The PDK used here is IHP SG13G2 with a modified .lib file: the timing, capacitance and power values were changed, while the .lef, .gds and wire RC files are unchanged. All results below are for the modified .lib, and differ from what the original PDK gives.

### src/rtl/bcd_pkg.sv
// bcd_pkg: shared constants, state encoding and digit validity helper for the BCD serial adder
package bcd_pkg;
  localparam int DIGIT_W = 4;
  localparam logic [3:0] BCD_MAX = 4'd9;
  localparam logic [4:0] BCD_CORR = 5'd6;
  typedef enum logic [1:0] {IDLE, ADD, HOLD} state_t;
  function automatic logic is_bcd_digit(input logic [3:0] d);
    return d <= BCD_MAX;
  endfunction
endpackage

### src/rtl/bcd_digit_add.sv
// bcd_digit_add: single-digit BCD add with decimal correction, invalid digits handled by the same rule
module bcd_digit_add
  import bcd_pkg::*;
(
  input  logic [3:0] a,
  input  logic [3:0] b,
  input  logic       ci,
  output logic [3:0] s,
  output logic       co
);
  logic [4:0] raw;
  // binary sum, then add 6 and wrap to a digit whenever the sum leaves the decimal range
  always_comb begin
    raw = {1'b0, a} + {1'b0, b} + {4'b0, ci};
    co  = raw > {1'b0, BCD_MAX};
    s   = co ? 4'(raw + BCD_CORR) : raw[3:0];
  end
endmodule

### src/rtl/bcd_serial_adder.sv
// bcd_serial_adder: accepts packed BCD operands and adds them one digit per cycle, LSD first
module bcd_serial_adder
  import bcd_pkg::*;
#(
  parameter int DIGITS = 4
) (
  input  logic                    clk,
  input  logic                    rst_n,
  input  logic                    in_valid,
  output logic                    in_ready,
  input  logic [DIGIT_W*DIGITS-1:0] a_bcd,
  input  logic [DIGIT_W*DIGITS-1:0] b_bcd,
  input  logic                    cin,
  output logic                    out_valid,
  input  logic                    out_ready,
  output logic [DIGIT_W*DIGITS-1:0] sum_bcd,
  output logic                    cout,
  output logic                    err
);
  localparam int IW = DIGITS > 1 ? $clog2(DIGITS) : 1;
  localparam int W = DIGIT_W * DIGITS;
  state_t         state_q, state_d;
  logic [IW-1:0]  idx_q, idx_d;
  logic [W-1:0]   a_q, a_d, b_q, b_d, sum_q, sum_d;
  logic           carry_q, carry_d, cout_q, cout_d, err_q, err_d;
  logic [3:0]     dig_s;
  logic           dig_co, bad;
  bcd_digit_add u_add (
    .a  (a_q[idx_q*DIGIT_W +: DIGIT_W]),
    .b  (b_q[idx_q*DIGIT_W +: DIGIT_W]),
    .ci (carry_q),
    .s  (dig_s),
    .co (dig_co)
  );
  assign in_ready  = state_q == IDLE;
  assign out_valid = state_q == HOLD;
  assign sum_bcd   = sum_q;
  assign cout      = cout_q;
  assign err       = err_q;
  // flag any operand digit outside 0..9 at acceptance time
  always_comb begin
    bad = 1'b0;
    for (int i = 0; i < DIGITS; i++)
      bad = bad | ~is_bcd_digit(a_bcd[i*DIGIT_W +: DIGIT_W]) | ~is_bcd_digit(b_bcd[i*DIGIT_W +: DIGIT_W]);
  end
  // sequencer: accept operands, walk the digits through the adder, hold the result until taken
  always_comb begin
    state_d = state_q;
    idx_d   = idx_q;
    a_d     = a_q;
    b_d     = b_q;
    sum_d   = sum_q;
    carry_d = carry_q;
    cout_d  = cout_q;
    err_d   = err_q;
    case (state_q)
      IDLE: if (in_valid) begin
        a_d     = a_bcd;
        b_d     = b_bcd;
        carry_d = cin;
        sum_d   = '0;
        idx_d   = '0;
        err_d   = bad;
        state_d = ADD;
      end
      ADD: begin
        sum_d[idx_q*DIGIT_W +: DIGIT_W] = dig_s;
        carry_d = dig_co;
        idx_d   = idx_q + 1'b1;
        if (idx_q == IW'(DIGITS - 1)) begin
          cout_d  = dig_co;
          state_d = HOLD;
        end
      end
      HOLD: state_d = out_ready ? IDLE : HOLD;
      default: state_d = IDLE;
    endcase
  end
  // state and datapath registers with synchronous active-low reset
  always_ff @(posedge clk) begin
    if (!rst_n) begin
      state_q <= IDLE;
      idx_q   <= '0;
      a_q     <= '0;
      b_q     <= '0;
      sum_q   <= '0;
      carry_q <= 1'b0;
      cout_q  <= 1'b0;
      err_q   <= 1'b0;
    end else begin
      state_q <= state_d;
      idx_q   <= idx_d;
      a_q     <= a_d;
      b_q     <= b_d;
      sum_q   <= sum_d;
      carry_q <= carry_d;
      cout_q  <= cout_d;
      err_q   <= err_d;
    end
  end
endmodule

### config.mk
export PLATFORM = ihp-sg13g2
export DESIGN_NAME = bcd_serial_adder
export DESIGN_NICKNAME = d
export VERILOG_FILES = /design/src/rtl/bcd_pkg.sv /design/src/rtl/bcd_digit_add.sv /design/src/rtl/bcd_serial_adder.sv
export SDC_FILE = /design/constraint.sdc
export NUM_CORES = 1
export LEC_CHECK = 0
export ABC_AREA = 1
export BUFFER_PORTS_ARGS = -buffer_cell sg13g2_buf_2
export CAP_MARGIN = 40
export CORE_MARGIN = 17
export CORE_UTILIZATION = 35
export DETAILED_ROUTE_END_ITERATION = 12
export GPL_TIMING_DRIVEN = 0
export LIB_FILES = /design/modified/sg13g2_stdcell_typ_1p20V_25C.lib
export PLACE_DENSITY = 0.55
export SLEW_MARGIN = 20
export SYNTH_ARGS = -nofsm -noshare
export SYNTH_HDL_FRONTEND = slang
export SYNTH_HIERARCHICAL = 1
export SYNTH_SLANG_ARGS = --single-unit
### constraint.sdc
create_clock -name clk -period 2.27 [get_ports clk]
set_input_delay 0.3405 -clock clk [delete_from_list [all_inputs] [get_ports clk]]
set_output_delay 0.3405 -clock clk [all_outputs]
set_load 0.005 [all_outputs]
### ihp-sg13g2_excerpts/config.mk
# Excerpt of ihp-sg13g2/config.mk
# The design's config.mk overrides what is set with ?=.
export DONT_USE_CELLS += \
sg13g2_lgcp_1 \
sg13g2_sighold \
sg13g2_slgcp_1 \
sg13g2_dfrbp_2
export CORE_MARGIN ?= 17.5
export PLACE_DENSITY ?= 0.65
export MIN_ROUTING_LAYER    ?= Metal2
export MAX_ROUTING_LAYER    ?= Metal5
### ihp-sg13g2_excerpts/tech.lef
# Excerpt of ihp-sg13g2/lef/sg13g2_tech.lef
LAYER Metal1
  TYPE ROUTING ;
  DIRECTION HORIZONTAL ;
  PITCH 0.42 ;
  WIDTH 0.16 ;
END Metal1
LAYER Metal2
  TYPE ROUTING ;
  DIRECTION VERTICAL ;
  PITCH 0.48 ;
  WIDTH 0.20 ;
END Metal2
LAYER Metal3
  TYPE ROUTING ;
  DIRECTION HORIZONTAL ;
  PITCH 0.42 ;
  WIDTH 0.20 ;
END Metal3
LAYER Metal4
  TYPE ROUTING ;
  DIRECTION VERTICAL ;
  PITCH 0.48 ;
  WIDTH 0.20 ;
END Metal4
LAYER Metal5
  TYPE ROUTING ;
  DIRECTION HORIZONTAL ;
  PITCH 0.42 ;
  WIDTH 0.20 ;
END Metal5
# Excerpt of ihp-sg13g2/lef/sg13g2_stdcell.lef
SITE CoreSite
  CLASS CORE ;
  SIZE 0.48 BY 3.78 ;
END CoreSite
### ihp-sg13g2_excerpts/setRC.tcl
# Excerpt of ihp-sg13g2/setRC.tcl
# Resistance in kohm and capacitance in pF, per um of wire. Final timing uses extracted values instead.
set_layer_rc -layer Metal2 -resistance 2.53519E-03 -capacitance 1.69121E-04
set_layer_rc -layer Metal3 -resistance 1.54329E-03 -capacitance 1.82832E-04
set_layer_rc -layer Metal4 -resistance 6.31424E-04 -capacitance 1.66454E-04
set_layer_rc -layer Metal5 -resistance 6.84051E-04 -capacitance 8.57431E-05
set_wire_rc -signal -resistance 2.07259E-03 -capacitance 1.73072E-04
set_wire_rc -clock -resistance 2.48603E-03 -capacitance 1.44812E-04
### ihp-sg13g2_excerpts/modified/cells.lib
/* Modified .lib (not the original IHP SG13G2 values) */
/* Excerpt of the modified library that the flow read. It holds, for a selection of cell families,
   the type with the most instances after synthesis (run 1). Some cells of the worst setup path
   after layout (run 1) are included. Some of that path's arcs have their delay table, with only the
   index points near the path's slews and loads. Of an arc's conditions, only those that set its
   delay on the path are kept. Further tables are examples, with their first few index points only.
   Other cells, attributes and tables are omitted. */
/* /design/modified/sg13g2_stdcell_typ_1p20V_25C.lib (modified) */
library (sg13g2_stdcell_typ_1p20V_25C) {
  delay_model : table_lookup;
  capacitive_load_unit (1,pf);
  leakage_power_unit : "1pW";
  time_unit : "1ns";
  voltage_unit : "1V";
  nom_voltage : 1.2;
  power_lut_template (POWER_7x7ds1) {
    variable_1 : input_transition_time;
    variable_2 : total_output_net_capacitance;
  }
  lu_table_template (TIMING_DELAY_7x7ds1) {
    variable_1 : input_net_transition;
    variable_2 : total_output_net_capacitance;
  }
  power_lut_template (passive_POWER_7x1ds1) {
    variable_1 : input_transition_time;
  }
  cell (sg13g2_a21oi_1) {
    area : 9.072;
    cell_leakage_power : 149.965;
    pin (Y) {
      direction : "output";
      function : "!((A1*A2)+B1)";
      max_capacitance : 0.3;
      timing () {
        related_pin : "B1";
        timing_sense : negative_unate;
        timing_type : combinational;
        when : "(A1 * !A2)";
        cell_fall (TIMING_DELAY_7x7ds1) {
          index_1 ("0.0186, 0.0966");
          index_2 ("0.001, 0.0234, 0.039");
          values ( \
            "0.0298299, 0.0996332, 0.146167", \
            "0.059025, 0.161501, 0.212098" \
          );
        }
      }
      internal_power () {
        related_pin : "B1";
        rise_power (POWER_7x7ds1) {
          index_1 ("0.0186, 0.0966");
          index_2 ("0.001, 0.0234, 0.039");
          values ( \
            "0.00335127, 0.00401991, 0.00395823", \
            "0.00326244, 0.00364802, 0.00371979" \
          );
        }
      }
    }
    pin (A1) {
      direction : "input";
      capacitance : 0.00286322;
      rise_capacitance : 0.00283662;
      fall_capacitance : 0.00288982;
    }
    pin (A2) {
      direction : "input";
      capacitance : 0.00289702;
      rise_capacitance : 0.00294103;
      fall_capacitance : 0.002853;
    }
    pin (B1) {
      direction : "input";
      capacitance : 0.00273438;
      rise_capacitance : 0.00280136;
      fall_capacitance : 0.0026674;
    }
  }
  cell (sg13g2_and2_2) {
    area : 10.8864;
    cell_leakage_power : 265.003;
    pin (X) {
      direction : "output";
      function : "(A*B)";
      max_capacitance : 0.6;
      timing () {
        related_pin : "A";
        timing_sense : positive_unate;
        timing_type : combinational;
        cell_fall (TIMING_DELAY_7x7ds1) {
          index_1 ("0.0186, 0.0966");
          index_2 ("0.001, 0.0468");
          values ( \
            "0.0773894, 0.148514", \
            "0.119738, 0.192033" \
          );
        }
      }
    }
    pin (A) {
      direction : "input";
      capacitance : 0.00251325;
      rise_capacitance : 0.00251721;
      fall_capacitance : 0.00250928;
    }
    pin (B) {
      direction : "input";
      capacitance : 0.00252769;
      rise_capacitance : 0.0025853;
      fall_capacitance : 0.00247008;
    }
  }
  cell (sg13g2_buf_1) {
    area : 7.2576;
    cell_leakage_power : 135.69;
    pin (X) {
      direction : "output";
      function : "A";
      max_capacitance : 0.3;
      timing () {
        related_pin : "A";
        timing_sense : positive_unate;
        timing_type : combinational;
        cell_rise (TIMING_DELAY_7x7ds1) {
          index_1 ("0.0186, 0.0966, 0.174");
          index_2 ("0.001, 0.0234");
          values ( \
            "0.0447308, 0.103784", \
            "0.0746769, 0.134305", \
            "0.0934092, 0.153701" \
          );
        }
      }
    }
    pin (A) {
      direction : "input";
      capacitance : 0.00194652;
      rise_capacitance : 0.00197175;
      fall_capacitance : 0.00192128;
    }
  }
  cell (sg13g2_dfrbpq_1) {
    area : 48.9888;
    cell_leakage_power : 786.195;
    pin (Q) {
      direction : "output";
      function : "IQ";
      max_capacitance : 0.3;
    }
    pin (CLK) {
      direction : "input";
      capacitance : 0.00315744;
      rise_capacitance : 0.00338506;
      fall_capacitance : 0.00289187;
      internal_power () {
        rise_power (passive_POWER_7x1ds1) {
          index_1 ("0.0186, 0.0966");
          values ( \
            "0.0135876, 0.0131124" \
          );
        }
      }
    }
    pin (D) {
      direction : "input";
      capacitance : 0.00161837;
      rise_capacitance : 0.00160686;
      fall_capacitance : 0.00162988;
    }
    pin (RESET_B) {
      direction : "input";
      capacitance : 0.00579879;
      rise_capacitance : 0.00581011;
      fall_capacitance : 0.00578935;
    }
    ff (IQ,IQN) {
      clear : "RESET_B'";
      clocked_on : "CLK";
      next_state : "D";
    }
  }
  cell (sg13g2_dfrbpq_2) {
    area : 50.8032;
    pin (Q) {
      direction : "output";
      function : "IQ";
      max_capacitance : 0.6;
      timing () {
        related_pin : "CLK";
        timing_sense : non_unate;
        timing_type : rising_edge;
        cell_rise (TIMING_DELAY_7x7ds1) {
          index_1 ("0.0186, 0.0966");
          index_2 ("0.001, 0.0468, 0.078");
          values ( \
            "0.137333, 0.196181, 0.231899", \
            "0.168123, 0.226964, 0.262655" \
          );
        }
      }
    }
    pin (CLK) {
      direction : "input";
      capacitance : 0.00316813;
      rise_capacitance : 0.00339614;
      fall_capacitance : 0.00290211;
    }
    pin (D) {
      direction : "input";
      capacitance : 0.00162254;
      rise_capacitance : 0.0016112;
      fall_capacitance : 0.00163389;
    }
    pin (RESET_B) {
      direction : "input";
      capacitance : 0.00584902;
      rise_capacitance : 0.00586083;
      fall_capacitance : 0.00583918;
    }
    ff (IQ,IQN) {
      clear : "RESET_B'";
      clocked_on : "CLK";
      next_state : "D";
    }
  }
  cell (sg13g2_inv_1) {
    area : 5.4432;
    cell_leakage_power : 124.746;
    pin (Y) {
      direction : "output";
      function : "!(A)";
      max_capacitance : 0.3;
      timing () {
        related_pin : "A";
        timing_sense : negative_unate;
        timing_type : combinational;
        cell_fall (TIMING_DELAY_7x7ds1) {
          index_1 ("0.0186, 0.0966");
          index_2 ("0.001, 0.0234, 0.039");
          values ( \
            "0.0198838, 0.0721482, 0.106608", \
            "0.0396842, 0.11785, 0.155482" \
          );
        }
      }
    }
    pin (A) {
      direction : "input";
      capacitance : 0.00341227;
      rise_capacitance : 0.00347385;
      fall_capacitance : 0.00335069;
    }
  }
  cell (sg13g2_nand2_1) {
    area : 7.2576;
    cell_leakage_power : 103.994;
    pin (Y) {
      direction : "output";
      function : "!(A*B)";
      max_capacitance : 0.3;
      timing () {
        related_pin : "A";
        timing_sense : negative_unate;
        timing_type : combinational;
        cell_rise (TIMING_DELAY_7x7ds1) {
          index_1 ("0.0186, 0.0966, 0.174");
          index_2 ("0.001, 0.0234, 0.039");
          values ( \
            "0.0302149, 0.115524, 0.173028", \
            "0.0581284, 0.172252, 0.231807", \
            "0.0720585, 0.2172, 0.283867" \
          );
        }
      }
    }
    pin (A) {
      direction : "input";
      capacitance : 0.00268391;
      rise_capacitance : 0.00272271;
      fall_capacitance : 0.00264512;
    }
    pin (B) {
      direction : "input";
      capacitance : 0.00276965;
      rise_capacitance : 0.00287931;
      fall_capacitance : 0.00265999;
    }
  }
  cell (sg13g2_nor2_1) {
    area : 7.2576;
    cell_leakage_power : 186.578;
    pin (Y) {
      direction : "output";
      function : "!(A+B)";
      max_capacitance : 0.3;
      internal_power () {
        related_pin : "B";
        rise_power (POWER_7x7ds1) {
          index_1 ("0.0186, 0.0966");
          index_2 ("0.001, 0.0234");
          values ( \
            "0.00236173, 0.00280347", \
            "0.00227354, 0.00253567" \
          );
        }
      }
    }
    pin (A) {
      direction : "input";
      capacitance : 0.00340556;
      rise_capacitance : 0.00337364;
      fall_capacitance : 0.00343748;
    }
    pin (B) {
      direction : "input";
      capacitance : 0.00326935;
      rise_capacitance : 0.0033519;
      fall_capacitance : 0.00318678;
    }
  }
  cell (sg13g2_nor2_2) {
    area : 10.8864;
    pin (Y) {
      direction : "output";
      function : "!(A+B)";
      max_capacitance : 0.3;
      timing () {
        related_pin : "A";
        timing_sense : negative_unate;
        timing_type : combinational;
        cell_rise (TIMING_DELAY_7x7ds1) {
          index_1 ("0.0186, 0.0966, 0.174");
          index_2 ("0.001, 0.0234");
          values ( \
            "0.036637, 0.0987688", \
            "0.0583371, 0.127315", \
            "0.0693691, 0.149479" \
          );
        }
      }
    }
    pin (A) {
      direction : "input";
      capacitance : 0.00649972;
      rise_capacitance : 0.00644851;
      fall_capacitance : 0.00655092;
    }
    pin (B) {
      direction : "input";
      capacitance : 0.00627684;
      rise_capacitance : 0.00644125;
      fall_capacitance : 0.00611241;
    }
  }
  cell (sg13g2_o21ai_1) {
    area : 9.072;
    cell_leakage_power : 260.878;
    pin (Y) {
      direction : "output";
      function : "!((A1+A2)*B1)";
      max_capacitance : 0.3;
      timing () {
        related_pin : "A2";
        timing_sense : negative_unate;
        timing_type : combinational;
        cell_rise (TIMING_DELAY_7x7ds1) {
          index_1 ("0.0186, 0.0966, 0.174");
          index_2 ("0.001, 0.0234");
          values ( \
            "0.0508809, 0.188237", \
            "0.0764707, 0.219233", \
            "0.0944315, 0.249512" \
          );
        }
      }
    }
    pin (A1) {
      direction : "input";
      capacitance : 0.00411329;
      rise_capacitance : 0.0042263;
      fall_capacitance : 0.00400028;
    }
    pin (A2) {
      direction : "input";
      capacitance : 0.00407553;
      rise_capacitance : 0.0043036;
      fall_capacitance : 0.00384747;
    }
    pin (B1) {
      direction : "input";
      capacitance : 0.00391575;
      rise_capacitance : 0.00402554;
      fall_capacitance : 0.00380596;
    }
  }
  cell (sg13g2_tiehi) {
    area : 7.2576;
    cell_leakage_power : 149.811;
    pin (L_HI) {
      direction : "output";
      function : "1";
    }
  }
  cell (sg13g2_xnor2_1) {
    area : 14.5152;
    cell_leakage_power : 338.895;
    pin (Y) {
      direction : "output";
      function : "!(A^B)";
      max_capacitance : 0.3;
      timing () {
        related_pin : "A";
        timing_sense : non_unate;
        timing_type : combinational;
        cell_rise (TIMING_DELAY_7x7ds1) {
          index_1 ("0.0186, 0.0966");
          index_2 ("0.001, 0.0234, 0.039");
          values ( \
            "0.0750666, 0.257253, 0.381359", \
            "0.113074, 0.301645, 0.426253" \
          );
        }
      }
    }
    pin (A) {
      direction : "input";
      capacitance : 0.00607153;
      rise_capacitance : 0.00610738;
      fall_capacitance : 0.00603569;
    }
    pin (B) {
      direction : "input";
      capacitance : 0.00549537;
      rise_capacitance : 0.00551838;
      fall_capacitance : 0.00547237;
    }
  }
}
Results with the modified .lib:
== After elaboration in Yosys (flattened, before gate mapping) ==
Index checks and enable logic that the tools add are counted.

* Flip-flop bits (word level): 55
* Latch bits: 0
* Bits in writable memories: 0
* Bits in read-only memories: 0
* Bits of input ports: 37
* Memories kept: 0

* $add $sub $neg: 5
* $mul: 0
* Divide/modulo/power cells: 0
* $lt $le $gt $ge: 9
* Eq/ne operators: 5
* Shift operators: 4
* Multiplexer cells: 12
* Bitwise logic cells: 15
* Reductions and logical operators: 6

{| class="wikitable"
|+ Operator list
! operator !! count
|-
| $neg 4->34 || 1
|-
| $shift 4x34->16 const A || 1
|-
| $shiftx 4x34->16 || 1
|-
| $le 4x4->1 const B || 8
|-
| $pmux 16 s2 || 1
|-
| $shiftx 16x5->4 || 2
|-
| $bwmux 16 || 1
|-
| $mux 16 || 1
|-
| $mux 2 || 4
|-
| $not 1->1 || 8
|-
| $reduce_and 2->1 || 4
|-
| $or 1x1->1 || 7
|-
| $pmux 2 s3 || 1
|-
| $add 4x4->5 || 1
|-
| $add 5x1->5 || 1
|-
| $gt 5x4->1 const B || 1
|-
| $add 4x3->4 const B || 1
|-
| $eq 2x2->1 const B || 2
|-
| $mux 4 || 1
|-
| $ne 2x2->1 const B || 2
|-
| $pmux 2 s2 || 1
|-
| $add 2x1->2 const B || 1
|-
| $eq 2x1->1 const B || 1
|-
| $logic_not 2->1 || 1
|-
| 3 further kinds || 3
|}

== Depth between registers and ports, before layout ==
Gate-level depths: netlist (run 1).

* Depth in word-level cells: 9
* Mapped depth: 24

== Cells and area by module ==
Netlist (run 1), hierarchy kept.

{| class="wikitable"
|+ By module, submodules not included
! module !! times used !! cells an instance !! area an instance (µm²)
|-
| bcd_serial_adder || 1 || 321 || 4854.8
|-
| bcd_digit_add || 1 || 43 || 397.4
|}

== Worst setup path before layout (run 1) ==
No wires, ideal clock.

* Path kind: register -> register
* From: register idx_q[0]
* To: register sum_q[13], in the netlist sum_bcd[13]
* Arrival: 1.642 ns
* Data required time: 2.170 ns
* Setup slack: 0.527 ns
* Cell stages (with the launch flop): 22
* Buffers on the path: 0
* Clock period less this slack: 1.743 ns
* Cells stage by stage: dfrbpq_1 > inv_1 > nor2_1 > a22oi_1 > nand3_1 > nor2_2 > o21ai_1 > inv_1 > nor2b_2 > nor2b_2 > nor2b_2 > o21ai_1 > nor2b_2 > nor2b_2 > inv_2 > nor2_1 > nor2_1 > inv_1 > inv_1 > nor2_1 > a21oi_1 > nor2_1

* Longest elaborated chain between the ends: 8
* Elaborated cells on any way between the ends: 12
* Those cells by class: add/sub: 4; order compare: 1; shift: 4; mux: 3

{| class="wikitable"
|+ Ends and longest elaborated chain
! item !! RTL line !! RTL
|-
| start: declaration || bcd_serial_adder.sv:23 || <nowiki>logic [IW-1:0] idx_q, idx_d;</nowiki>
|-
| start signal: assignment || bcd_serial_adder.sv:92 || <nowiki>idx_q <= idx_d;</nowiki>
|-
| $shiftx 16x5->4 (on tied branches) || bcd_serial_adder.sv:29, bcd_serial_adder.sv:30 ||
|-
| $add 4x4->5 (*) || bcd_digit_add.sv:14 || <nowiki>raw = {1'b0, a} + {1'b0, b} + {4'b0, ci};</nowiki>
|-
| $add 5x1->5 (*) || bcd_digit_add.sv:14 ||
|-
| $gt 5x4->1 (*) || bcd_digit_add.sv:15 || <nowiki>co = raw > {1'b0, BCD_MAX};</nowiki>
|-
| named net dig_co || bcd_serial_adder.sv:27 || <nowiki>logic dig_co, bad;</nowiki>
|-
| $mux 4 (*) || bcd_digit_add.sv:16 || <nowiki>s = co ? 4'(raw + BCD_CORR) : raw[3:0];</nowiki>
|-
| named net dig_s[1] || bcd_serial_adder.sv:26 || <nowiki>logic [3:0] dig_s;</nowiki>
|-
| $shiftx 4x34->16 (*) || bcd_serial_adder.sv:67 || <nowiki>sum_d[idx_q*DIGIT_W +: DIGIT_W] = dig_s;</nowiki>
|-
| $bwmux 16 (*) || bcd_serial_adder.sv:67 ||
|-
| $pmux 16 s2 (*) || bcd_serial_adder.sv:56 || <nowiki>case (state_q)</nowiki>
|-
| end signal: assignment || bcd_serial_adder.sv:95 || <nowiki>sum_q <= sum_d;</nowiki>
|-
| end: declaration || bcd_serial_adder.sv:24 || <nowiki>logic [W-1:0] a_q, a_d, b_q, b_d, sum_q, sum_d;</nowiki>
|}

The timed path passes the listed nets; every way through them passes the cells marked *.
A chain may end at the register's enable or synchronous reset.

== Worst setup path after layout (run 1) ==
* From: register idx_q[0]
* To: register sum_q[10], in the netlist sum_bcd[10]

* Longest elaborated chain between the ends: 8
* Elaborated cells on any way between the ends: 12
* Those cells by class: add/sub: 4; order compare: 1; shift: 4; mux: 3

{| class="wikitable"
|+ Ends and longest elaborated chain
! item !! RTL line
|-
| $shiftx 16x5->4 (on tied branches) || bcd_serial_adder.sv:29, bcd_serial_adder.sv:30
|-
| $add 4x4->5 (*) || bcd_digit_add.sv:14
|-
| $add 5x1->5 (*) || bcd_digit_add.sv:14
|-
| $add 4x3->4 or $gt 5x4->1 (tied branches) || bcd_digit_add.sv:16, bcd_digit_add.sv:15
|-
| $mux 4 (*) || bcd_digit_add.sv:16
|-
| named net dig_s[2] || bcd_serial_adder.sv:26
|-
| $shiftx 4x34->16 (*) || bcd_serial_adder.sv:67
|-
| $bwmux 16 (*) || bcd_serial_adder.sv:67
|-
| $pmux 16 s2 (*) || bcd_serial_adder.sv:56
|}

Marks and branches as above.

== The excerpt's cells in the synthesized netlist (run 1) ==
{| class="wikitable"
|+ Cells by type
! cell type !! count !! total area (µm²)
|-
| inv_1 || 56 || 304.8
|-
| dfrbpq_1 || 55 || 2694.4
|-
| a21oi_1 || 55 || 499.0
|-
| nor2_1 || 55 || 399.2
|-
| o21ai_1 || 40 || 362.9
|-
| nand2_1 || 30 || 217.7
|-
| nor2_2 || 7 || 76.2
|-
| buf_1 || 6 || 43.5
|-
| xnor2_1 || 3 || 43.5
|-
| and2_2 || 1 || 10.9
|-
| tiehi || 1 || 7.3
|-
| types not in the excerpt (11) || 55 || 592.8
|-
| total || 364 || 5252.2
|}

== Slew, load and delay along the final worst setup path (run 1) ==
Extracted parasitics: loads include the wires, and delays are computed at the effective capacitance, not at the whole load.

* Path kind: register -> register
* Clock arrival at the launching flip-flop: 0.2119 ns

{| class="wikitable"
|+ Arcs
! cell type !! pins !! edges !! input wire delay (ns) !! input slew (ns) !! fanout !! load (pF) !! cell delay (ns) !! arrival at the output (ns)
|-
| dfrbpq_2 || CLK to Q || rise to rise || 0.0000 || 0.0467 || 6 || 0.0330 || 0.1893 || 0.4012
|-
| inv_1 || A to Y || rise to fall || 0.0005 || 0.0637 || 2 || 0.0099 || 0.0580 || 0.4596
|-
| nand2_1 || A to Y || fall to rise || 0.0001 || 0.0439 || 2 || 0.0122 || 0.0863 || 0.5460
|-
| inv_2 || A to Y || rise to fall || 0.0001 || 0.0814 || 8 || 0.0396 || 0.0957 || 0.6418
|-
| a22oi_1 || B1 to Y || fall to rise || 0.0006 || 0.0813 || 1 || 0.0084 || 0.1697 || 0.8122
|-
| nand2_1 || B to Y || rise to fall || 0.0001 || 0.1504 || 2 || 0.0073 || 0.1363 || 0.9486
|-
| and2_2 || A to X || fall to fall || 0.0000 || 0.0894 || 3 || 0.0147 || 0.1373 || 1.0859
|-
| nor2_2 || B to Y || fall to rise || 0.0001 || 0.0421 || 2 || 0.0115 || 0.0662 || 1.1522
|-
| nor2b_2 || B_N to Y || rise to rise || 0.0001 || 0.0616 || 2 || 0.0112 || 0.1206 || 1.2729
|-
| nor2b_2 || A to Y || rise to fall || 0.0001 || 0.0607 || 1 || 0.0086 || 0.0392 || 1.3122
|-
| nor2b_2 || A to Y || fall to rise || 0.0001 || 0.0285 || 4 || 0.0220 || 0.0897 || 1.4020
|-
| nor3_1 || C to Y || rise to fall || 0.0001 || 0.0980 || 1 || 0.0094 || 0.0694 || 1.4716
|-
| nor2_2 || A to Y || fall to rise || 0.0001 || 0.0668 || 2 || 0.0136 || 0.0873 || 1.5590
|-
| nor2b_2 || A to Y || rise to fall || 0.0001 || 0.0692 || 2 || 0.0137 || 0.0493 || 1.6084
|-
| nor2b_2 || A to Y || fall to rise || 0.0001 || 0.0362 || 2 || 0.0124 || 0.0652 || 1.6737
|-
| nor2b_1 || A to Y || rise to fall || 0.0001 || 0.0640 || 2 || 0.0090 || 0.0538 || 1.7276
|-
| o21ai_1 || A2 to Y || fall to rise || 0.0001 || 0.0397 || 2 || 0.0145 || 0.1414 || 1.8690
|-
| inv_2 || A to Y || rise to fall || 0.0002 || 0.1501 || 3 || 0.0182 || 0.0777 || 1.9469
|-
| nor2_1 || A to Y || fall to rise || 0.0003 || 0.0561 || 1 || 0.0061 || 0.0779 || 2.0251
|-
| a21oi_1 || B1 to Y || rise to fall || 0.0001 || 0.0693 || 1 || 0.0042 || 0.0617 || 2.0868
|-
| nor2_1 || B to Y || fall to rise || 0.0000 || 0.0820 || 1 || 0.0032 || 0.0635 || 2.1504
|}

* Arrival: 2.1504 ns
* Data required time: 2.3834 ns
* Setup slack: 0.2330 ns

Results with the modified .lib:
==> metrics.txt, run 1 <==
Critical Path RT=2.38 ns; Vias=2571; worst hold start=cout$_SDFFE_PN0P_; starting density of the core=36.8%; share of cells above drive strength 1=a little over a fifth; DIE WIDTH=157 um; post-synthesis cell type count=22; largest net degree at the start of global routing=9; final clock skew=about 0.0043 ns; grt total ovfl=0; vias in the first global route=2773; critical path peak fanout=8; Yosys top cell area share=51.3%; IR drop worst, VDD=between 0.004 and 0.005 V; R2R cell count=20; Leakage=1220 nW; pre-CTS WS=~0.030 ns; gp weighted congestion=between 0.5 and 0.6; Residual DRC=0; Critical Path AT=~2.2 ns; first-pass GRT wire length=between 15000 and 20000 um; CTS tree=done; Setup crit end kind=register; Routed WL=10900 um; die area=0.0245 mm^2; CTS buffer count=9; max-fanout violation count=0; antenna violations before repair=0; setup TNS=0 ns; Final Max Slew Viols=0; Die Ht=157 um; # H-tree levels=3; final period utilization=89.7%; fin cells=501; placed cell count=487; power per cell area=397 mW/mm^2; GRT Overall Usage=under 10%; Ys Warns=4; diode count=0; port bufs=between 50 and 60; kind of critical path=reg -> reg; DRT iter0 DRCs=a little under 100; area delta synth->final=22.8%; final hold violation count=0; Clock Sinks=55; Area contributors post-synth=dfrbpq_1 (51%), a21oi_1 (9.5%), nor2_1 (7.6%), o21ai_1 (6.9%), inv_1 (5.8%); final worst slack=0.233 ns; f_max=491 MHz; outcome=finished clean; clock-pin slew on the worst setup and hold paths=0.05 ns; Final Critical Period=2.04 ns; sequential share of the synthesized area=between 50% and 60%; Synth Register Bits=55; Final Total Pwr=2.56 mW; Net count, final=around 540; DRT Pass-1 Iters=4; Min-Delay Path Class=reg -> reg; crit start category=register; worst r2r src=idx_q[0]$_SDFFE_PN0P_; tap cells=0; max_cap viols=0; post-cts hold buffer count=0; Avg WL per Cell=21.8 um; Via density=5.13; Skew-Pair Late Insertion Delay=0.22 ns; Worst slew margin=91.4%; post-DP HPWL=roughly 9000 um; clock buffer depth=2; IO Count=57; synthesized area=0.00525 mm^2; Worst Setup SP=idx_q[0]$_SDFFE_PN0P_; core area=0.0143 mm^2; Setup violations, final=0; Synth Instances=364; Finished Core Util=45.1%; CTS Root Buffer Type=buf_4; worst slew pin tran=between 0.2 and 0.25 ns; Site Rows=31; post-synth top area cell=dfrbpq_1; Routed Antenna Nets=0; Hold Crit Depth=2; Synth Area per Inst=14.4 um^2
## cells in the final DEF (no fill, tap or decap)
master    instances
inv_2             6
nand3_1           2
nand4_1           1
nor3_1            5
nor2_1           54
buf_4            10
inv_1            54
and2_2            1
nor2_2            8
dfrbpq_2          1
buf_2            62
tiehi            55
nor2b_1          11
o21ai_1          40
dfrbpq_1         54
a21oi_1          54
a22oi_1          13
a21oi_2           1
buf_1            22
nand2_1          27
nand2_2           5
xnor2_1           3
nor2b_2           8
nand2b_1          1
buf_8             3
## cells in the mapped netlist (all sizes together)
master	count
a21oi	55
a22oi	13
and2	1
buf	14
dfrbpq	55
inv	60
nand2	32
nand2b	1
nand3	2
nand4	1
nor2	62
nor2b	19
nor3	5
o21ai	40
tiehi	1
xnor2	3
## path summary, 6_finish.rpt
path | to | slack (ns)
worst max-delay path | sum_bcd[10]$_SDFFE_PN0P_ | 0.23
worst min-delay path | cout$_SDFFE_PN0P_ | 0.28
worst min register to register | cout$_SDFFE_PN0P_ | 0.28
worst max register to register | sum_bcd[10]$_SDFFE_PN0P_ | 0.23
## repair_timing
action,in CTS,in global routing
setup buffers,0,4
endpoints found under the setup margin,0,12
resized for setup,0,9
## sequential cells by signal, summed over array words and instances, names as in the netlist
signal   cells
idx_q        2
carry_q      1
state_q      2
sum_bcd     16
cout         1
b_q         16
a_q         16
err          1
## kinds of logic after synthesis
family | synth area share [%]
simple gates | 19.2
compound gates | 19.1
buf+inv | 9.40
flops | 51.3
xor+xnor | 0.829
other cells | 0.138
## power by group
group	internal [mW]	total [mW]	switching (mW)
logic	0.166	0.377	0.211
clock network	0.210	0.435	0.224
registers	1.72	1.75	0.0304
total	2.09	2.56	0.466
## worst max-delay path, stage by stage (launching register included)
cell,delay (ns)
dfrbpq_2,0.19
inv_1,0.06
nand2_1,0.09
inv_2,0.10
a22oi_1,0.17
nand2_1,0.14
and2_2,0.14
nor2_2,0.07
nor2b_2,0.12
nor2b_2,0.04
nor2b_2,0.09
nor3_1,0.07
nor2_2,0.09
nor2b_2,0.05
nor2b_2,0.07
nor2b_1,0.05
o21ai_1,0.14
inv_2,0.08
nor2_1,0.08
a21oi_1,0.06
nor2_1,0.06
## layer usage
metal | wire, um | global-route usage [%]
Metal4 | 155 | 0
Metal5 | 0 | 0
Metal3 | 4670 | 9.55
Metal2 | 6120 | 16.1
## final cells by class
cell class / instances / area (um^2)
multi-input combinational: 234 / 2080
fill: 940 / 7840
timing repair buffer: 73 / 633
tie: 55 / 399
buffer: 14 / 160
sequential: 55 / 2700
inverter: 60 / 337
clock buffer: 10 / 145
## metrics by stage
step | cell area, um^2 | hold slack [ns]
finish | 6450 | 0.277
global route | 6450 | 0.271
CTS | 6390 | 0.276
detailed placement | 6250 | 0.264
global placement | 6140 | 0.264
floorplan | 5640 | 0.256
No activity file was read; power rests on OpenSTA's default activity.
==> run 2, diff against run 1 <==
Settings changed: ABC_AREA 1 to default, BUFFER_PORTS_ARGS -buffer_cell sg13g2_buf_2 to default, DONT_BUFFER_PORTS from default to 1, PLACE_DENSITY 0.55 to 0.5.
Clock period 2.27 ns to 2.01 ns, I/O delays scaled along.
Results with the modified .lib:
==> run 2 against run 1 <==
Against the previous run: largest power group unchanged; utilization shrank 1.6 points; count of clock-buffer cells in the layout is the same; final cell count down 4.0%; sequential share of layout area down 3.1 points; highest routed layer unchanged; die area grew 8.2%; fmax increased by 5.4%; combinational power up 4%; non-clock buffer count down 1.
==> metrics.txt, run 2 <==
Final Total Pwr=2.79 mW (+9.0%); synthesized area=0.00581 mm^2 (+11%); Final Critical Period=1.93 ns (-0.103 ns); first-pass GRT wire length=20100 um (+19%); area delta synth->final=19.9%; Avg WL per Cell=27.9 um (+28%); DRT iter0 DRCs=143 (+44%); Worst slew margin=86.9% (-4.5 points); port bufs=0 (-100%); end of the worst hold path=state_q[0]$_SDFFE_PN0P_; clock-pin slew on the worst setup and hold paths=0.05 ns (about the same); Setup violations, final=0 (unchanged); Yosys top cell area share=46.4% (-4.9 points); CTS Root Buffer Type=buf_4; flop2flop setup slack=0.08 ns (-0.16 ns); Via density=6.14 (+20%); post-synth top area cell=dfrbpq_1; Vias=2951 (+15%); largest net degree at the start of global routing=9 (unchanged); Synth Area per Inst=16.0 um^2 (+11%); R2R Path End=sum_bcd[14]$_SDFFE_PN0P_; DIE WIDTH=163 um (+4.0%); final hold violation count=0 (unchanged); Clock Sinks=55 (unchanged); DRT Pass-1 Iters=4 (unchanged); most frequent cells after synthesis=a21oi_1 (62), dfrbpq_1 (55), nand2_1 (50); most frequent cells in the layout=buf_1 (59), a21oi_1 (56), tiehi (55); Min-Delay Path Class=in -> reg; Site Rows=33 (+6.5%); crit start category=register; commonest non-fill, non-tap cell in the layout=buf_1; Area contributors post-synth=dfrbpq_1 (46%), a21oi_1 (9.7%), nand3_1 (7.0%), nand2_1 (6.2%), mux4_1 (5.2%); Residual DRC=0 (unchanged); CTS buffer count=9 (unchanged); starting density of the core=36.3% (-0.44 points); Placed Instance Area=0.00642 mm^2 (+2.8%); Skew-Pair Late Insertion Delay=0.21 ns (about the same); critical path peak fanout=8 (unchanged); post-synthesis cell type count=36 (+64%); CTS tree=done; core area=0.0160 mm^2 (+12%); worst r2r src=idx_q[0]$_SDFFE_PN0P_; R2R cell count=14 (-30%); Ys Warns=4 (unchanged); GRT Overall Usage=6.87% (+0.63 points); Die Ht=163 um (+4.0%); Leakage=1440 nW (+18%); worst hold start=rst_n; IR drop worst, VDD=0.0126 V (+150%); RSZ-0062 raised after global routing=true; # H-tree levels=3 (unchanged); clock buffer depth=2 (unchanged); power per cell area=400 mW/mm^2 (+0.95%); outcome=finished clean; top-count cell post-synth=a21oi_1; Fin Hold WS=0.183 ns (-0.0938 ns); sequential share of the synthesized area=46.4% (-4.9 points); tap cells=0 (unchanged); Synth Register Bits=55 (unchanged); kind of critical path=reg -> reg; share of cells above drive strength 1=12.7% (-8.3 points); gp weighted congestion=0.506 (-2.9%); final instance area=0.00697 mm^2 (+8.0%); diode count=0 (unchanged); Routed WL=13400 um (+22%); Main synth FF type=dfrbpq_1; vias in the first global route=2967 (+7.0%); max-fanout violation count=0 (unchanged); Synth Instances=363 (-0.27%); final clock skew=0.00686 ns (+0.00261 ns); max_cap viols=0 (unchanged); f_max=517 MHz (+5.4%); Final Max Slew Viols=0 (unchanged); Net count, final=519 (-3.7%); Hold Crit Depth=1 (-1); IO Count=57 (unchanged); final period utilization=96.2% (+6.5 points); worst slew pin tran=0.327 ns (+0.113 ns); grt total ovfl=0 (unchanged); post-DP HPWL=10400 um (+18%); antenna violations before repair=0 (unchanged); Critical Path RT=2.11 ns (-0.27 ns); die area=0.0265 mm^2 (+8.2%); Critical Path AT=2.03 ns (-0.12 ns); Routed Antenna Nets=0 (unchanged); Setup crit end kind=register
==> run 2: cell count changes in the layout (fill, tap and decap cells not counted), moves of 6 or more <==
cell,delta
inv_1,-46
a21oi_2,+6
nor2b_2,-8
o21ai_1,-20
nor2b_1,-10
buf_2,-52
nand2_1,+18
nand3_1,+43
buf_4,+9
mux4_1,+8
inv_2,-6
nor2_1,-42
buf_1,+37
==> run 2: power by group <==
| part | switching, mW | internal, mW |
|---|---|---|
| Clock | 0.255 | 0.238 |
| Combinational | 0.197 | 0.195 |
| Sequential | 0.0183 | 1.89 |
==> run 2: area by class of cell <==
class                           instances  area, um^2
Tie cell                               55         399
Multi-Input combinational cell        267        2820
Fill cell                             979        9020
Timing Repair Buffer                   56         517
Inverter                                8        43.5
Buffer                                 30         343
Clock buffer                           10         145
Sequential cell                        55        2700
==> run 2: worst max-delay path, cell delays in order (launching register included) <==
cell and delay (ns):
dfrbpq_1 0.15, buf_8 0.07, buf_16 0.07, mux4_1 0.26, a21o_1 0.18, buf_4 0.09
buf_8 0.07, and3_1 0.15, buf_8 0.07, a22oi_1 0.07, a221oi_1 0.23, or4_1 0.17
buf_8 0.08, nand2_2 0.06, a21oi_2 0.10
==> run 2: through the flow <==
step / setup slack (ns) / util, % / TNS (ns) / std cells
after detailed placement: -0.708 / 40.1 / -7.16 / 447
after global routing: -0.0474 / 43.6 / -0.128 / 481
final: 0.0765 / 43.6 / 0 / 481
after CTS: 0.00919 / 41.8 / 0 / 463
after floorplan: 0.188 / - / 0 / 417
after global placement: -0.414 / 38.8 / -3.81 / 417
==> run 2: logic make-up (layout without fill, tap and decap cells) <==
| kind of cell | count (synthesis) | after routing | share of synthesized area (%) |
|---|---|---|---|
| buffers and inverters | 40 | 104 | 6.44 |
| XOR/XNOR | 4 | 4 | 1.00 |
| flip-flops | 55 | 55 | 46.4 |
| other | 1 | 55 | 0.125 |
| AO/OA/AOI/OAI | 99 | 99 | 16.2 |
| AND/OR/NAND/NOR | 151 | 151 | 23.0 |
| multiplexers | 13 | 13 | 6.84 |
==> run 2: worst max path at each step <==
stage / from / end / slack [ns] / depth (start not counted)
after detailed placement: idx_q[0]$_SDFFE_PN0P_ / sum_bcd[7]$_SDFFE_PN0P_ / -0.71 / 13
after floorplan: idx_q[0]$_SDFFE_PN0P_ / sum_bcd[6]$_SDFFE_PN0P_ / 0.19 / 12
after global routing: idx_q[0]$_SDFFE_PN0P_ / sum_bcd[7]$_SDFFE_PN0P_ / -0.05 / 13
after global placement: idx_q[0]$_SDFFE_PN0P_ / sum_bcd[7]$_SDFFE_PN0P_ / -0.41 / 11
final: idx_q[0]$_SDFFE_PN0P_ / sum_bcd[14]$_SDFFE_PN0P_ / 0.08 / 14
after CTS: idx_q[1]$_SDFFE_PN0P_ / sum_bcd[2]$_SDFFE_PN0P_ / 0.009 / 14
==> run 2: what timing repair did <==
item / 4_1_cts / 5_1_grt
setup buffers: 7 / 19
gates resized for setup: 15 / 22
setup endpoints to repair: 14 / 14
hold buffers: 0 / 0
pin swaps: 8 / 16
==> run 2: per-layer routing <==
| metal | part of all wire, % | wire length, um | GRT usage, % |
|---|---|---|---|
| Metal2 | 51 | 6800 | 16.4 |
| Metal3 | 46 | 6190 | 11.6 |
| Metal4 | 3.0 | 405 | 0 |
| Metal5 | 0 | 0 | 0 |
==> run 3, diff against run 2 <==
Settings changed: ABC_AREA from default to 0, REMOVE_ABC_BUFFERS from default to 1.
Results with the modified .lib:
==> run 3 against run 2 <==
Against the previous run: clock skew up 0.0013 ns; critical endpoint is now sum_bcd[2]$_SDFFE_PN0P_; worst setup slack better by 0.048 ns; highest routed layer unchanged; final cell count down 7.5%.
==> metrics.txt, run 3 (synthesis gave the netlist of run 2 again) <==
Critical Path RT=2.11 ns (about the same); Metal3 WL post-DR=5550 um (-10%); max-fanout violation count=0 (unchanged); commonest non-fill, non-tap cell in the layout=a21oi_1; Setup violations, final=0 (unchanged); clock-pin slew on the worst setup and hold paths=0.05 ns (about the same); Critical-path top delay cell=a221oi_1; IO Count=57 (unchanged); final hold violation count=0 (unchanged); Residual DRC=0 (unchanged); area delta synth->final=11.5%; starting density of the core=36.3% (unchanged); Clock Sinks=55 (unchanged); crit start category=register; final instance area=0.00648 mm^2 (-7.0%); Hold Crit Depth=1 (unchanged); Site Rows=33 (unchanged); Setup crit end kind=register; Skew-Pair Late Insertion Delay=0.21 ns (about the same); grt total ovfl=0 (unchanged); kind of critical path=reg -> reg; max_cap viols=0 (unchanged); most frequent cells in the layout=a21oi_1 (61), tiehi (55), dfrbpq_1 (53); share of cells above drive strength 1=7.87% (-4.8 points); Cell Chain, Critical Path=buf_16, mux4_1, a21o_1, buf_4, a21oi_2, a22oi_1, a221oi_1, or4_1, buf_2, nand2_1, a21oi_1; final period utilization=93.8% (-2.4 points); CTS Root Buffer Type=buf_4; Metal3 usage=10.6% (-1.0 points); core area=0.0160 mm^2 (unchanged); Vias=2800 (-5.1%); IR drop worst, VDD=0.00359 V (-72%); wire length on Metal2=6510 um (-4.3%); Leakage=1490 nW (+3.8%); DRT Pass-1 Iters=4 (unchanged); DIE WIDTH=163 um (unchanged); CTS tree=done; Final Total Pwr=2.72 mW (-2.7%); grt Metal4 use=0.0173% (+0.017 points); Worst slew margin=87.5% (+0.51 points); R2R Path End=sum_bcd[2]$_SDFFE_PN0P_; CTS buffer count=9 (unchanged); # H-tree levels=3 (unchanged); register area=0.00270 mm^2 (about the same); Metal2 usage=16.4% (+0.052 points); max incr delay on CP=0.27 ns (about the same); Die Ht=163 um (unchanged); f_max=530 MHz (+2.5%); clock buffer depth=2 (unchanged); largest net degree at the start of global routing=38 (+29); Net count, final=483 (-6.9%); first-pass GRT wire length=19600 um (-2.3%); outcome=finished clean; post-DP HPWL=9580 um (-7.7%); die area=0.0265 mm^2 (unchanged); diode count=0 (unchanged); Placed Instance Area=0.00616 mm^2 (-4.0%); critical path peak fanout=8 (unchanged); flop2flop setup slack=0.12 ns (+0.05 ns); Critical Path AT=1.99 ns (-0.04 ns); WL Metal4=352 um (-13%); tap cells=0 (unchanged); DRT iter0 DRCs=122 (-15%); Final Max Slew Viols=0 (unchanged); Min-Delay Path Class=in -> reg; port bufs=0 (unchanged); worst r2r src=idx_q[0]$_SDFFE_PN0P_; R2R cell count=11 (-3); Routed Antenna Nets=0 (unchanged); vias in the first global route=2899 (-2.3%); Routed WL=12400 um (-7.4%); Avg WL per Cell=27.9 um (about the same); final clock skew=0.00820 ns (+0.00133 ns); worst slew pin tran=0.315 ns (-0.0128 ns); Multi-input gate area=0.00275 mm^2 (-2.6%); Via density=6.29 (+2.6%); GRT Overall Usage=6.59% (-0.28 points); end of the worst hold path=state_q[0]$_SDFFE_PN0P_; fillers=1035 (+5.7%); gp weighted congestion=0.520 (+2.8%); Final Critical Period=1.89 ns (-0.0478 ns); global route hottest layer=Metal2; worst hold start=rst_n; antenna violations before repair=0 (unchanged); power per cell area=419 mW/mm^2 (+4.7%)
==> run 3: worst max-delay path, delay by kind of cell, from the launching register on <==
kind | cells | cell delay [ns]
AOI/OAI and AO/OA | 5 | 0.85
buffers and inverters | 3 | 0.27
DFF | 1 | 0.19
muxes | 1 | 0.23
and+or+nand+nor | 2 | 0.26
==> run 3: per-stage QoR <==
stage	worst slack (ns)	hold slack (ns)	TNS [ns]	instances	utilization [%]
2_1_floorplan	0.0402	0.258	0	385	-
3_3_place_gp	-1.02	0.284	-44.64	385	36.7
3_5_place_dp	-0.630	0.286	-6.81	425	38.5
4_1_cts	0.00875	0.160	0	438	39.8
5_1_grt	-0.000875	0.141	-0.000875	445	40.5
6_report	0.124	0.177	0	445	40.5
==> run 3: worst max-delay path by stage <==
stage	startpoint	end	slack, ns	depth (start not counted)
after floorplan	state_q[0]$_SDFFE_PN0P_	sum_bcd[0]$_SDFFE_PN0P_	0.04	4
after global placement	state_q[0]$_SDFFE_PN0P_	sum_bcd[3]$_SDFFE_PN0P_	-1.02	4
after detailed placement	idx_q[0]$_SDFFE_PN0P_	sum_bcd[11]$_SDFFE_PN0P_	-0.63	11
after CTS	idx_q[0]$_SDFFE_PN0P_	sum_bcd[14]$_SDFFE_PN0P_	0.009	12
after global routing	idx_q[0]$_SDFFE_PN0P_	sum_bcd[2]$_SDFFE_PN0P_	-0.0009	10
final	idx_q[0]$_SDFFE_PN0P_	sum_bcd[2]$_SDFFE_PN0P_	0.12	11
==> run 3: power by group <==
group	internal [mW]	switching (mW)	total [mW]
Combinational	0.144	0.172	0.316
Clock	0.238	0.258	0.497
Sequential	1.89	0.0173	1.90
Total	2.27	0.446	2.72
==> run 3: per-layer routing <==
| layer | up-vias | part of all wire (%) |
|---|---|---|
| Metal5 | - | 0 |
| Metal1 | 1465 | - |
| Metal3 | 61 | 45 |
| Metal2 | 1274 | 52 |
| Metal4 | 0 | 2.8 |
==> run 3: layout make-up <==
| cell class | count | share of cell area [%] |
|---|---|---|
| Clock buffer | 10 | 2.24 |
| Inverter | 8 | 0.672 |
| Multi-Input combinational cell | 267 | 42.4 |
| Sequential cell | 55 | 41.7 |
| Tie cell | 55 | 6.16 |
| Timing Repair Buffer | 50 | 6.83 |
==> run 3: repair_timing <==
action / CTS / global route
setup buffers: 5 / 7
resized for setup: 6 / 13
pin swaps: 5 / 5
hold buffers: 0 / 0
endpoints found under the setup margin: 14 / 13
